`src/rtl/comp_result_tracker_if.sv`:
```
// comp_result_tracker_if: sample/clear inputs and tracker outputs for the
// comparator result tracker. The master drives samples, the slave is the tracker.
interface comp_result_tracker_if #(
   parameter int CW = 8
);
   logic          in_valid;
   logic          greater;
   logic          equal;
   logic          less;
   logic          clr;
   logic          stable_valid;
   logic [1:0]    stable_code;
   logic [CW-1:0] cnt_gt;
   logic [CW-1:0] cnt_eq;
   logic [CW-1:0] cnt_lt;
   logic          err;

   modport master (
      output in_valid, greater, equal, less, clr,
      input  stable_valid, stable_code, cnt_gt, cnt_eq, cnt_lt, err
   );

   modport slave (
      input  in_valid, greater, equal, less, clr,
      output stable_valid, stable_code, cnt_gt, cnt_eq, cnt_lt, err
   );
endinterface

```
`src/rtl/comp_result_tracker.sv`:
```
// comp_result_tracker: counts greater/equal/less outcomes of the upstream
// magnitude comparator, reports an outcome as stable after STABLE_N identical
// valid samples in a row, and latches a sticky error on non-one-hot flags.
// Optional build macro COMP_TRK_SAT_EN: outcome counters saturate at all-ones
// instead of wrapping to zero.
module comp_result_tracker #(
   parameter int CW       = 8,
   parameter int STABLE_N = 4
) (
   input  logic                 clk,
   input  logic                 rst,
   comp_result_tracker_if.slave bus
);

   typedef enum logic [1:0] {
      IDLE   = 2'd0,
      TRACK  = 2'd1,
      STABLE = 2'd2,
      ERROR  = 2'd3
   } state_t;

   localparam logic [1:0] CODE_NONE = 2'b00;
   localparam logic [1:0] CODE_GT   = 2'b01;
   localparam logic [1:0] CODE_EQ   = 2'b10;
   localparam logic [1:0] CODE_LT   = 2'b11;
   localparam logic [7:0] RUN_MAX   = 8'(STABLE_N);

   state_t        state_q, state_d;
   logic [7:0]    run_q, run_d;
   logic [1:0]    last_q, last_d;
   logic [CW-1:0] cnt_gt_q, cnt_gt_d;
   logic [CW-1:0] cnt_eq_q, cnt_eq_d;
   logic [CW-1:0] cnt_lt_q, cnt_lt_d;
   logic          err_q, err_d;
   logic          sv_q, sv_d;
   logic [1:0]    sc_q, sc_d;

   logic          legal;
   logic [1:0]    code;

   // Counter advance: wraps by default, holds at all-ones when saturation is built in.
   function automatic logic [CW-1:0] cnt_inc(input logic [CW-1:0] c);
`ifdef COMP_TRK_SAT_EN
      cnt_inc = (&c) ? c : c + 1'b1;
`else
      cnt_inc = c + 1'b1;
`endif
   endfunction

   assign legal = ({bus.greater, bus.equal, bus.less} == 3'b100) ||
                  ({bus.greater, bus.equal, bus.less} == 3'b010) ||
                  ({bus.greater, bus.equal, bus.less} == 3'b001);
   assign code  = bus.greater ? CODE_GT : (bus.equal ? CODE_EQ : CODE_LT);

   // Next-state, run tracking, counters and registered output values.
   always_comb begin
      state_d  = state_q;
      run_d    = run_q;
      last_d   = last_q;
      cnt_gt_d = cnt_gt_q;
      cnt_eq_d = cnt_eq_q;
      cnt_lt_d = cnt_lt_q;
      err_d    = err_q;

      if (bus.clr) begin
         // clear wins over any sample presented in the same cycle
         state_d  = IDLE;
         run_d    = '0;
         last_d   = CODE_NONE;
         cnt_gt_d = '0;
         cnt_eq_d = '0;
         cnt_lt_d = '0;
         err_d    = 1'b0;
      end else if (bus.in_valid && (state_q != ERROR)) begin
         if (!legal) begin
            state_d = ERROR;
            run_d   = '0;
            last_d  = CODE_NONE;
            err_d   = 1'b1;
         end else begin
            case (code)
               CODE_GT: cnt_gt_d = cnt_inc(cnt_gt_q);
               CODE_EQ: cnt_eq_d = cnt_inc(cnt_eq_q);
               default: cnt_lt_d = cnt_inc(cnt_lt_q);
            endcase

            if (code == last_q) begin
               run_d = (run_q >= RUN_MAX) ? RUN_MAX : run_q + 8'd1;
            end else begin
               run_d = 8'd1;
            end
            last_d = code;

            case (state_q)
               IDLE:    state_d = TRACK;
               TRACK:   state_d = (run_d == RUN_MAX) ? STABLE : TRACK;
               STABLE:  state_d = (code == last_q) ? STABLE : TRACK;
               default: state_d = state_q;
            endcase
         end
      end

      sv_d = (state_d == STABLE);
      sc_d = sv_d ? last_d : CODE_NONE;
   end

   // State and output registers, cleared asynchronously by rst.
   always_ff @(posedge clk or posedge rst) begin
      if (rst) begin
         state_q  <= IDLE;
         run_q    <= '0;
         last_q   <= CODE_NONE;
         cnt_gt_q <= '0;
         cnt_eq_q <= '0;
         cnt_lt_q <= '0;
         err_q    <= 1'b0;
         sv_q     <= 1'b0;
         sc_q     <= CODE_NONE;
      end else begin
         state_q  <= state_d;
         run_q    <= run_d;
         last_q   <= last_d;
         cnt_gt_q <= cnt_gt_d;
         cnt_eq_q <= cnt_eq_d;
         cnt_lt_q <= cnt_lt_d;
         err_q    <= err_d;
         sv_q     <= sv_d;
         sc_q     <= sc_d;
      end
   end

   assign bus.stable_valid = sv_q;
   assign bus.stable_code  = sc_q;
   assign bus.cnt_gt       = cnt_gt_q;
   assign bus.cnt_eq       = cnt_eq_q;
   assign bus.cnt_lt       = cnt_lt_q;
   assign bus.err          = err_q;

endmodule

```
`src/flat_wrapper.sv`:
```
// flat-port wrapper written by rule: the top's interface ports become plain ports
module comp_result_tracker_flat 
#(
   parameter int CW       = 8,
   parameter int STABLE_N = 4
)
  (clk, rst, bus_in_valid, bus_greater, bus_equal, bus_less, bus_clr, bus_stable_valid, bus_stable_code, bus_cnt_gt, bus_cnt_eq, bus_cnt_lt, bus_err);
  comp_result_tracker_if #(.CW(CW)) bus_i ();
  input  logic clk;
  input  logic rst;
  input wire logic [$bits(bus_i.in_valid)-1:0] bus_in_valid;
  input wire logic [$bits(bus_i.greater)-1:0] bus_greater;
  input wire logic [$bits(bus_i.equal)-1:0] bus_equal;
  input wire logic [$bits(bus_i.less)-1:0] bus_less;
  input wire logic [$bits(bus_i.clr)-1:0] bus_clr;
  output wire logic [$bits(bus_i.stable_valid)-1:0] bus_stable_valid;
  output wire logic [$bits(bus_i.stable_code)-1:0] bus_stable_code;
  output wire logic [$bits(bus_i.cnt_gt)-1:0] bus_cnt_gt;
  output wire logic [$bits(bus_i.cnt_eq)-1:0] bus_cnt_eq;
  output wire logic [$bits(bus_i.cnt_lt)-1:0] bus_cnt_lt;
  output wire logic [$bits(bus_i.err)-1:0] bus_err;
  assign bus_i.in_valid = bus_in_valid;
  assign bus_i.greater = bus_greater;
  assign bus_i.equal = bus_equal;
  assign bus_i.less = bus_less;
  assign bus_i.clr = bus_clr;
  assign bus_stable_valid = bus_i.stable_valid;
  assign bus_stable_code = bus_i.stable_code;
  assign bus_cnt_gt = bus_i.cnt_gt;
  assign bus_cnt_eq = bus_i.cnt_eq;
  assign bus_cnt_lt = bus_i.cnt_lt;
  assign bus_err = bus_i.err;
  comp_result_tracker #(.CW(CW), .STABLE_N(STABLE_N)) u_core (.clk(clk), .rst(rst), .bus(bus_i));
endmodule
```
`config.mk`:
```
export PLATFORM = ihp-sg13g2
export DESIGN_NAME = comp_result_tracker_flat
export DESIGN_NICKNAME = d
export VERILOG_FILES = /design/src/rtl/comp_result_tracker_if.sv /design/src/rtl/comp_result_tracker.sv /design/src/flat_wrapper.sv
export SDC_FILE = /design/constraint.sdc
export NUM_CORES = 1
export LEC_CHECK = 0
export BUFFER_PORTS_ARGS = -buffer_cell sg13g2_buf_2
export CAP_MARGIN = 10
export CORE_MARGIN = 24
export CORE_UTILIZATION = 55
export DETAILED_ROUTE_END_ITERATION = 6
export PLACE_DENSITY = 0.82
export SLEW_MARGIN = 20
export SYNTH_ARGS = -nofsm -noshare
export SYNTH_HDL_FRONTEND = slang
export SYNTH_SLANG_ARGS = --single-unit
```
`constraint.sdc`:
```
create_clock -name clk -period 1.4 [get_ports clk]
set_input_delay 0.07 -clock clk [delete_from_list [all_inputs] [get_ports clk]]
set_output_delay 0.07 -clock clk [all_outputs]
set_load 0.03 [all_outputs]
```
==> results of run 1 <==
[metal layers]
layer | part of all wire | track usage
Metal5 | 0 | 0
Metal4 | 0.033 | 0
Metal3 | 0.44 | 0.0847
Metal2 | 0.53 | 0.142
[power breakdown]
part | internal [W] | switching (W)
Combinational | 0.0000333 | 0.0000675
Sequential | 0.00137 | 0.0000104
Clock | 0.000246 | 0.000238
Total | 0.00165 | 0.000316
[cell families after synthesis]
family / count (synthesis)
AND/OR/NAND/NOR: 91
flip-flops: 35
AO/OA/AOI/OAI: 28
XOR/XNOR: 22
buffers and inverters: 16
[worst min-delay path: stages]
cell and delay, ns:
buf_2 0.09, o21ai_1 0.05, a221oi_1 0.07
[cell type report]
| type | count | area (um^2) | share of cell area |
|---|---|---|---|
| Inverter | 10 | 56.2 | 0.0150 |
| Sequential cell | 35 | 1710 | 0.457 |
| Multi-Input combinational cell | 141 | 1410 | 0.375 |
| Clock buffer | 9 | 131 | 0.0349 |
| Clock inverter | 5 | 27.2 | 0.00726 |
| Timing Repair Buffer | 48 | 414 | 0.110 |
[synth_stat cells, types with 2 or more instances]
library cell,n
nand3b_1,2
or3_1,3
nand4_1,9
nor3_1,8
nor2b_1,3
xnor2_1,11
buf_1,5
xor2_1,11
a21oi_1,11
a221oi_1,3
nor2_1,32
and2_1,5
inv_1,9
nand2_1,13
nor4_1,5
dfrbpq_1,35
o21ai_1,10
nand3_1,4
a22oi_1,3
nand2b_1,4
[flip-flops by register name, summed over array words and instances, names as in the netlist]
register and cells:
u_core.last_q 2, u_core.bus.stable_valid 1, u_core.bus.stable_code 2, u_core.state_q 2
u_core.bus.err 1, u_core.run_q 3, u_core.bus.cnt_eq 8, u_core.bus.cnt_lt 8
u_core.bus.cnt_gt 8
[how the worst min path moves through the flow]
stage	startpoint	to	slack, ns
global route	bus_in_valid	u_core.state_q[0]$_DFF_PP0_	0.08
CTS	bus_in_valid	u_core.state_q[0]$_DFF_PP0_	0.08
detailed placement	u_core.bus.err$_DFFE_PP0P_	u_core.bus.err$_DFFE_PP0P_	0.30
global placement	u_core.bus.err$_DFFE_PP0P_	u_core.bus.err$_DFFE_PP0P_	0.30
floorplan	bus_in_valid	u_core.state_q[0]$_DFF_PP0_	0.20
finish	bus_in_valid	u_core.state_q[0]$_DFF_PP0_	0.09
[metrics by stage]
| stage | instances | total power, W | util | hold slack, ns | setup slack, ns |
|---|---|---|---|---|---|
| after global placement | 234 | 0.00149 | 0.651 | 0.297 | 0.211 |
| final | 248 | 0.00196 | 0.680 | 0.0894 | 0.207 |
| after detailed placement | 234 | 0.00149 | 0.651 | 0.299 | 0.209 |
| after floorplan | 192 | 0.00146 | - | 0.198 | 0.241 |
| after global routing | 248 | 0.00204 | 0.680 | 0.0774 | 0.0619 |
| after CTS | 248 | 0.00197 | 0.680 | 0.0763 | 0.242 |
==> metrics.md, run 1 <==
| Metric | Value |
|---|---|
| ANT cells | `0` |
| Synth top area share | `0.526` |
| CTS tree | `built` |
| Fin Clk Skew | `around 0.0056 ns` |
| Crit-path leading delay family | `simple AND/OR/NAND/NOR gates` |
| CP Max Fanout | `6` |
| Area Growth Syn to Fin | `15.0%` |
| CTS root buffer | `buf_4` |
| Total grt overflow | `0` |
| Post-cts resize count | `0` |
| DR DRC count | `0` |
| Clock sinks | `35` |
| Metal2 WL | `approximately 3000 um` |
| Worst-path cell chain | `nand2_1 > nand4_1 > nor4_1 > xnor2_1 > nor2_1` |
| Final ANT Viol Nets | `0` |
| Synthesized area | `between 3000 and 4000 um^2` |
| Final instance area | `about 3700 um^2` |
| Vias per inst | `6.05` |
| Wirelength, routed | `approximately 5700 um` |
| Leak | `roughly 130 nW` |
| Max-fanout violation count | `0` |
| Layout net count | `around 250` |
| Clk buf depth | `2` |
| Unrepaired setup endpoints after global routing | `false` |
| Layout filler cell count | `between 200 and 300` |
| Metal4 routed wirelength | `roughly 190 um` |
| Maximum VDD drop | `about 2.8 mV` |
| Pwr per Cell Area | `~520 nW/um^2` |
| R2R Path End | `u_core.bus.cnt_lt[6]$_DFFE_PP0P_` |
| # Taps | `0` |
| Crit. Startpoint | `u_core.state_q[0]$_DFF_PP0_` |
| Buf+Inv Stages, Crit Path | `0` |
| Most frequent cells in the layout | `buf_2 (36), dfrbpq_1 (35), nor2_1 (32), inv_1 (14), nand2_1 (13)` |
| Multiplexer share of the synthesized area | `0` |
| Levels on crit path | `5` |
| Worst Tran Pin Value | `about 0.35 ns` |
| Detailed-route via count | `1500` |
| Crit-path slowest cell | `nand4_1` |
| Slowest stage delay, CP | `~0.33 ns` |
| Max-cap violations | `0` |
| Syn. warnings | `1` |
| Fmax | `around 0.84 GHz` |
| Min-delay worst type | `in -> reg` |
| Synth Area per Inst | `approximately 17 um^2` |
| Worst skew pair latency | `between 0.2 and 0.25 ns` |
| H-Tree Depth | `3` |
| Starting DRT DRC Count | `124` |
| Hold depth | `3` |
| Port-buffer cells | `34` |
| Endpoint class of the critical path | `flop` |
| CTS Buf Count | `9` |
| Post-synth net total | `199` |
| Run status | `complete, no violations` |
| CP endpoint | `u_core.bus.cnt_lt[6]$_DFFE_PP0P_` |
| Wire per inst | `about 23 um` |
| R2R Setup Slk | `just over 0.2 ns` |
| Full die area | `between 15000 and 20000 um^2` |
| Final Max Slew Viols | `0` |
| Fin Setup TNS | `0 ns` |
| I/O pin count | `35` |
| Die Wd | `125 um` |
| Cell taking the most area after synthesis | `dfrbpq_1` |
| Hold buffers post-CTS | `0` |
| Critical path arrival | `between 1 and 1.5 ns` |
| Starting Density | `0.591` |
| # rows | `19` |
| Initial antenna violation count | `0` |
| Vias in the first global route | `1556` |
| Post-synthesis compound-gate area fraction | `0.0857` |
| Gpl congestion | `about 0.52` |
| Register bit total from synthesis | `35` |
| Mapped Cells | `between 150 and 200` |
| First-pass GRT wire length | `roughly 9500 um` |
| R2r startpoint | `u_core.state_q[0]$_DFF_PP0_` |
| Min Tclk post-route | `between 1 and 1.5 ns` |
| Final Setup Violations | `0` |
| Hold Violations, Final | `0` |
| Seq/Total Area, Yosys | `0.526` |
| Largest family of logic cells by synthesized area | `simple AND/OR/NAND/NOR gates` |
| Post-CTS Setup Inserts | `0` |
| HPWL after DPL | `roughly 4500 um` |
| Worst reg-to-reg path cell count | `5` |
| Routed Metal3 length | `approximately 2500 um` |
| DIE HEIGHT | `around 120 um` |
| Core area | `about 5500 um^2` |
| XOR/XNOR share of the synthesized area | `0.0980` |
| Critical Path Start Type | `flop` |
| Final worst path period share | `0.852` |
| Largest cells by area after synthesis | `dfrbpq_1 (53%), nor2_1 (7.1%), xnor2_1 (4.9%)` |
| Reg clk slew, reported paths | `approximately 0.04 ns` |
| WP data required | `between 1.5 and 2 ns` |
| Pin count of the biggest net entering global routing | `9` |
| Synth cell types | `26` |
| Worst relative slew slack | `0.862` |
| Main flop type after synthesis | `dfrbpq_1` |
| Most common cell after layout, fill and taps aside | `buf_2` |
| Drt first pass iters | `4` |
| Share of layout cells above drive strength 1 | `0.198` |
| GRT Util Overall | `0.0549` |
| Dpl cell area | `about 3600 um^2` |
| Fraction of the mapped netlist area in simple logic gates | `0.248` |
| Crit Path Class | `reg -> reg` |
Power figures use the tool's default switching activity.
==> run 2, diff against run 1 <==
Settings changed: CELL_PAD_IN_SITES_DETAIL_PLACEMENT from default to 1, CELL_PAD_IN_SITES_GLOBAL_PLACEMENT from default to 1, CORE_UTILIZATION 55 to 47, PLACE_DENSITY 0.82 to 0.87.
Clock period 1.4 ns to 1.5 ns, I/O delays scaled along.
==> run 2 against run 1 <==
Core utilization fell by 11 points; clock power fell by 7.9%; clock skew fell by 0.0019 ns; final area barely moved; fmax fell by 5.7%; routed wire length rose by 7.2%; global-route usage fell by 0.31 points; combinational power fell by 8%; first-iteration DRC count fell by 27%; critical endpoint is now u_core.bus.cnt_eq[7]$_DFFE_PP0P_.
==> metrics.md, run 2 (synthesis results as in run 1) <==
| Metric | Value |
|---|---|
| Area Growth Syn to Fin | `15.0%` |
| First-pass GRT wire length | `between 10000 and 15000 um` |
| Unrepaired setup endpoints after global routing | `false` |
| Crit-path slowest cell | `nand4_1` |
| Total grt overflow | `0` |
| Die Wd | `~130 um` |
| Pin count of the biggest net entering global routing | `9` |
| Drt first pass iters | `4` |
| Crit. Startpoint | `u_core.state_q[0]$_DFF_PP0_` |
| Overall Power | `0.00183 W` |
| Gpl congestion | `approximately 0.50` |
| Crit Path Class | `reg -> reg` |
| Share of layout cells above drive strength 1 | `0.198` |
| H-Tree Depth | `3` |
| Hold Violations, Final | `0` |
| Final ANT Viol Nets | `0` |
| Post-cts resize count | `0` |
| Detailed-route via count | `1467` |
| CTS tree | `built` |
| ANT cells | `0` |
| CTS Buf Count | `9` |
| Critical path arrival | `around 1.4 ns` |
| Critical Path Start Type | `flop` |
| Fmax | `around 0.79 GHz` |
| Worst Tran Pin Value | `0.304 ns` |
| Core area | `6590 um^2` |
| Starting DRT DRC Count | `91` |
| Wire per inst | `~25 um` |
| R2r startpoint | `u_core.state_q[0]$_DFF_PP0_` |
| Slowest stage delay, CP | `0.28 ns` |
| DIE HEIGHT | `~130 um` |
| Max-fanout violation count | `0` |
| Final instance area | `3750 um^2` |
| # Taps | `0` |
| Clock sinks | `35` |
| Max-cap violations | `0` |
| Leak | `between 150 and 200 nW` |
| WP data required | `approximately 1.6 ns` |
| Hold depth | `2` |
| Worst-path cell chain | `and2_2 > nor3_1 > nand4_1 > or3_1 > a21oi_1` |
| Vias in the first global route | `1553` |
| Min Tclk post-route | `between 1 and 1.5 ns` |
| Hold buffers post-CTS | `0` |
| Initial antenna violation count | `0` |
| HPWL after DPL | `about 4900 um` |
| Worst skew pair latency | `around 0.23 ns` |
| Worst reg-to-reg path cell count | `5` |
| DR DRC count | `0` |
| CP Max Fanout | `5` |
| # rows | `21` |
| I/O pin count | `35` |
| Layout net count | `251` |
| Levels on crit path | `5` |
| Starting Density | `0.494` |
| Endpoint class of the critical path | `flop` |
| Maximum VDD drop | `between 4 and 5 mV` |
| Reg clk slew, reported paths | `~0.040 ns` |
| Fin Clk Skew | `0.00370 ns` |
| Port-buffer cells | `34` |
| Vias per inst | `just under 6` |
| Dpl cell area | `3590 um^2` |
| Pwr per Cell Area | `just under 500 nW/um^2` |
| Fin Setup TNS | `0 ns` |
| Min-delay worst type | `in -> reg` |
| Clk buf depth | `2` |
| Run status | `complete, no violations` |
| HP Start | `bus_clr` |
| Final Max Slew Viols | `0` |
| Final worst path period share | `0.844` |
| Wirelength, routed | `roughly 6200 um` |
| Post-CTS Setup Inserts | `0` |
| Final core occ | `0.568` |
| Crit-path leading delay family | `simple AND/OR/NAND/NOR gates` |
| GRT Util Overall | `0.0518` |
| Most frequent cells in the layout | `buf_2 (35), dfrbpq_1 (35), nor2_1 (32), inv_1 (14), nand2_1 (13)` |
| Buf+Inv Stages, Crit Path | `0` |
| Full die area | `~17000 um^2` |
| Final Setup Violations | `0` |
| CTS root buffer | `buf_4` |
| Worst relative slew slack | `0.879` |
## run 2: changes by cell type in the layout (fill, tap and decap cells not counted)
cell / before / now
buf_1: 12 / 11
buf_2: 36 / 35
buf_4: 9 / 10
## run 2: through the flow
stage	std cells	hold WS, ns	worst slack, ns
2_1_floorplan	192	0.203	0.341
3_3_place_gp	233	0.244	0.340
3_5_place_dp	233	0.247	0.267
4_1_cts	247	0.00315	0.249
5_1_grt	247	0.0251	0.120
6_report	247	0.0196	0.234
## run 2: final timing paths
check / endpoint / slack (ns)
max in group asynchronous: u_core.last_q[1]$_DFF_PP0_ / 0.90
worst max register to register: u_core.bus.cnt_eq[7]$_DFFE_PP0P_ / 0.23
worst max-delay path: u_core.bus.cnt_eq[7]$_DFFE_PP0P_ / 0.23
min in group asynchronous: u_core.state_q[0]$_DFF_PP0_ / 0.18
worst min register to register: u_core.bus.err$_DFFE_PP0P_ / 0.32
worst min-delay path: u_core.bus.cnt_lt[2]$_DFFE_PP0P_ / 0.02
## run 2: report_power, final
| group | switching, W | internal [W] |
|---|---|---|
| Combinational | 0.0000614 | 0.0000312 |
| Clock | 0.000216 | 0.000229 |
| Sequential | 0.0000102 | 0.00128 |
| Total | 0.000288 | 0.00154 |
## run 2: worst reg2reg max path: stages (launching register included)
cell and delay [ns]:
dfrbpq_1 0.21, and2_2 0.12, nor3_1 0.25, nand4_1 0.28
or3_1 0.19, a21oi_1 0.07
## run 2: layout make-up
class | count | area (um^2)
fill | 455 | 2840
clock inverter | 5 | 27.2
clock buffer | 9 | 131
sequential | 35 | 1710
timing repair buffer | 47 | 412
inverter | 10 | 56.2
multi-input combinational | 141 | 1410
## run 2: routing by layer
layer,vias up,GRT usage,routed length (um)
Metal1,792,-,-
Metal3,8,0.0783,2720
Metal2,667,0.136,3400
Metal5,-,0,0
Metal4,0,0,35
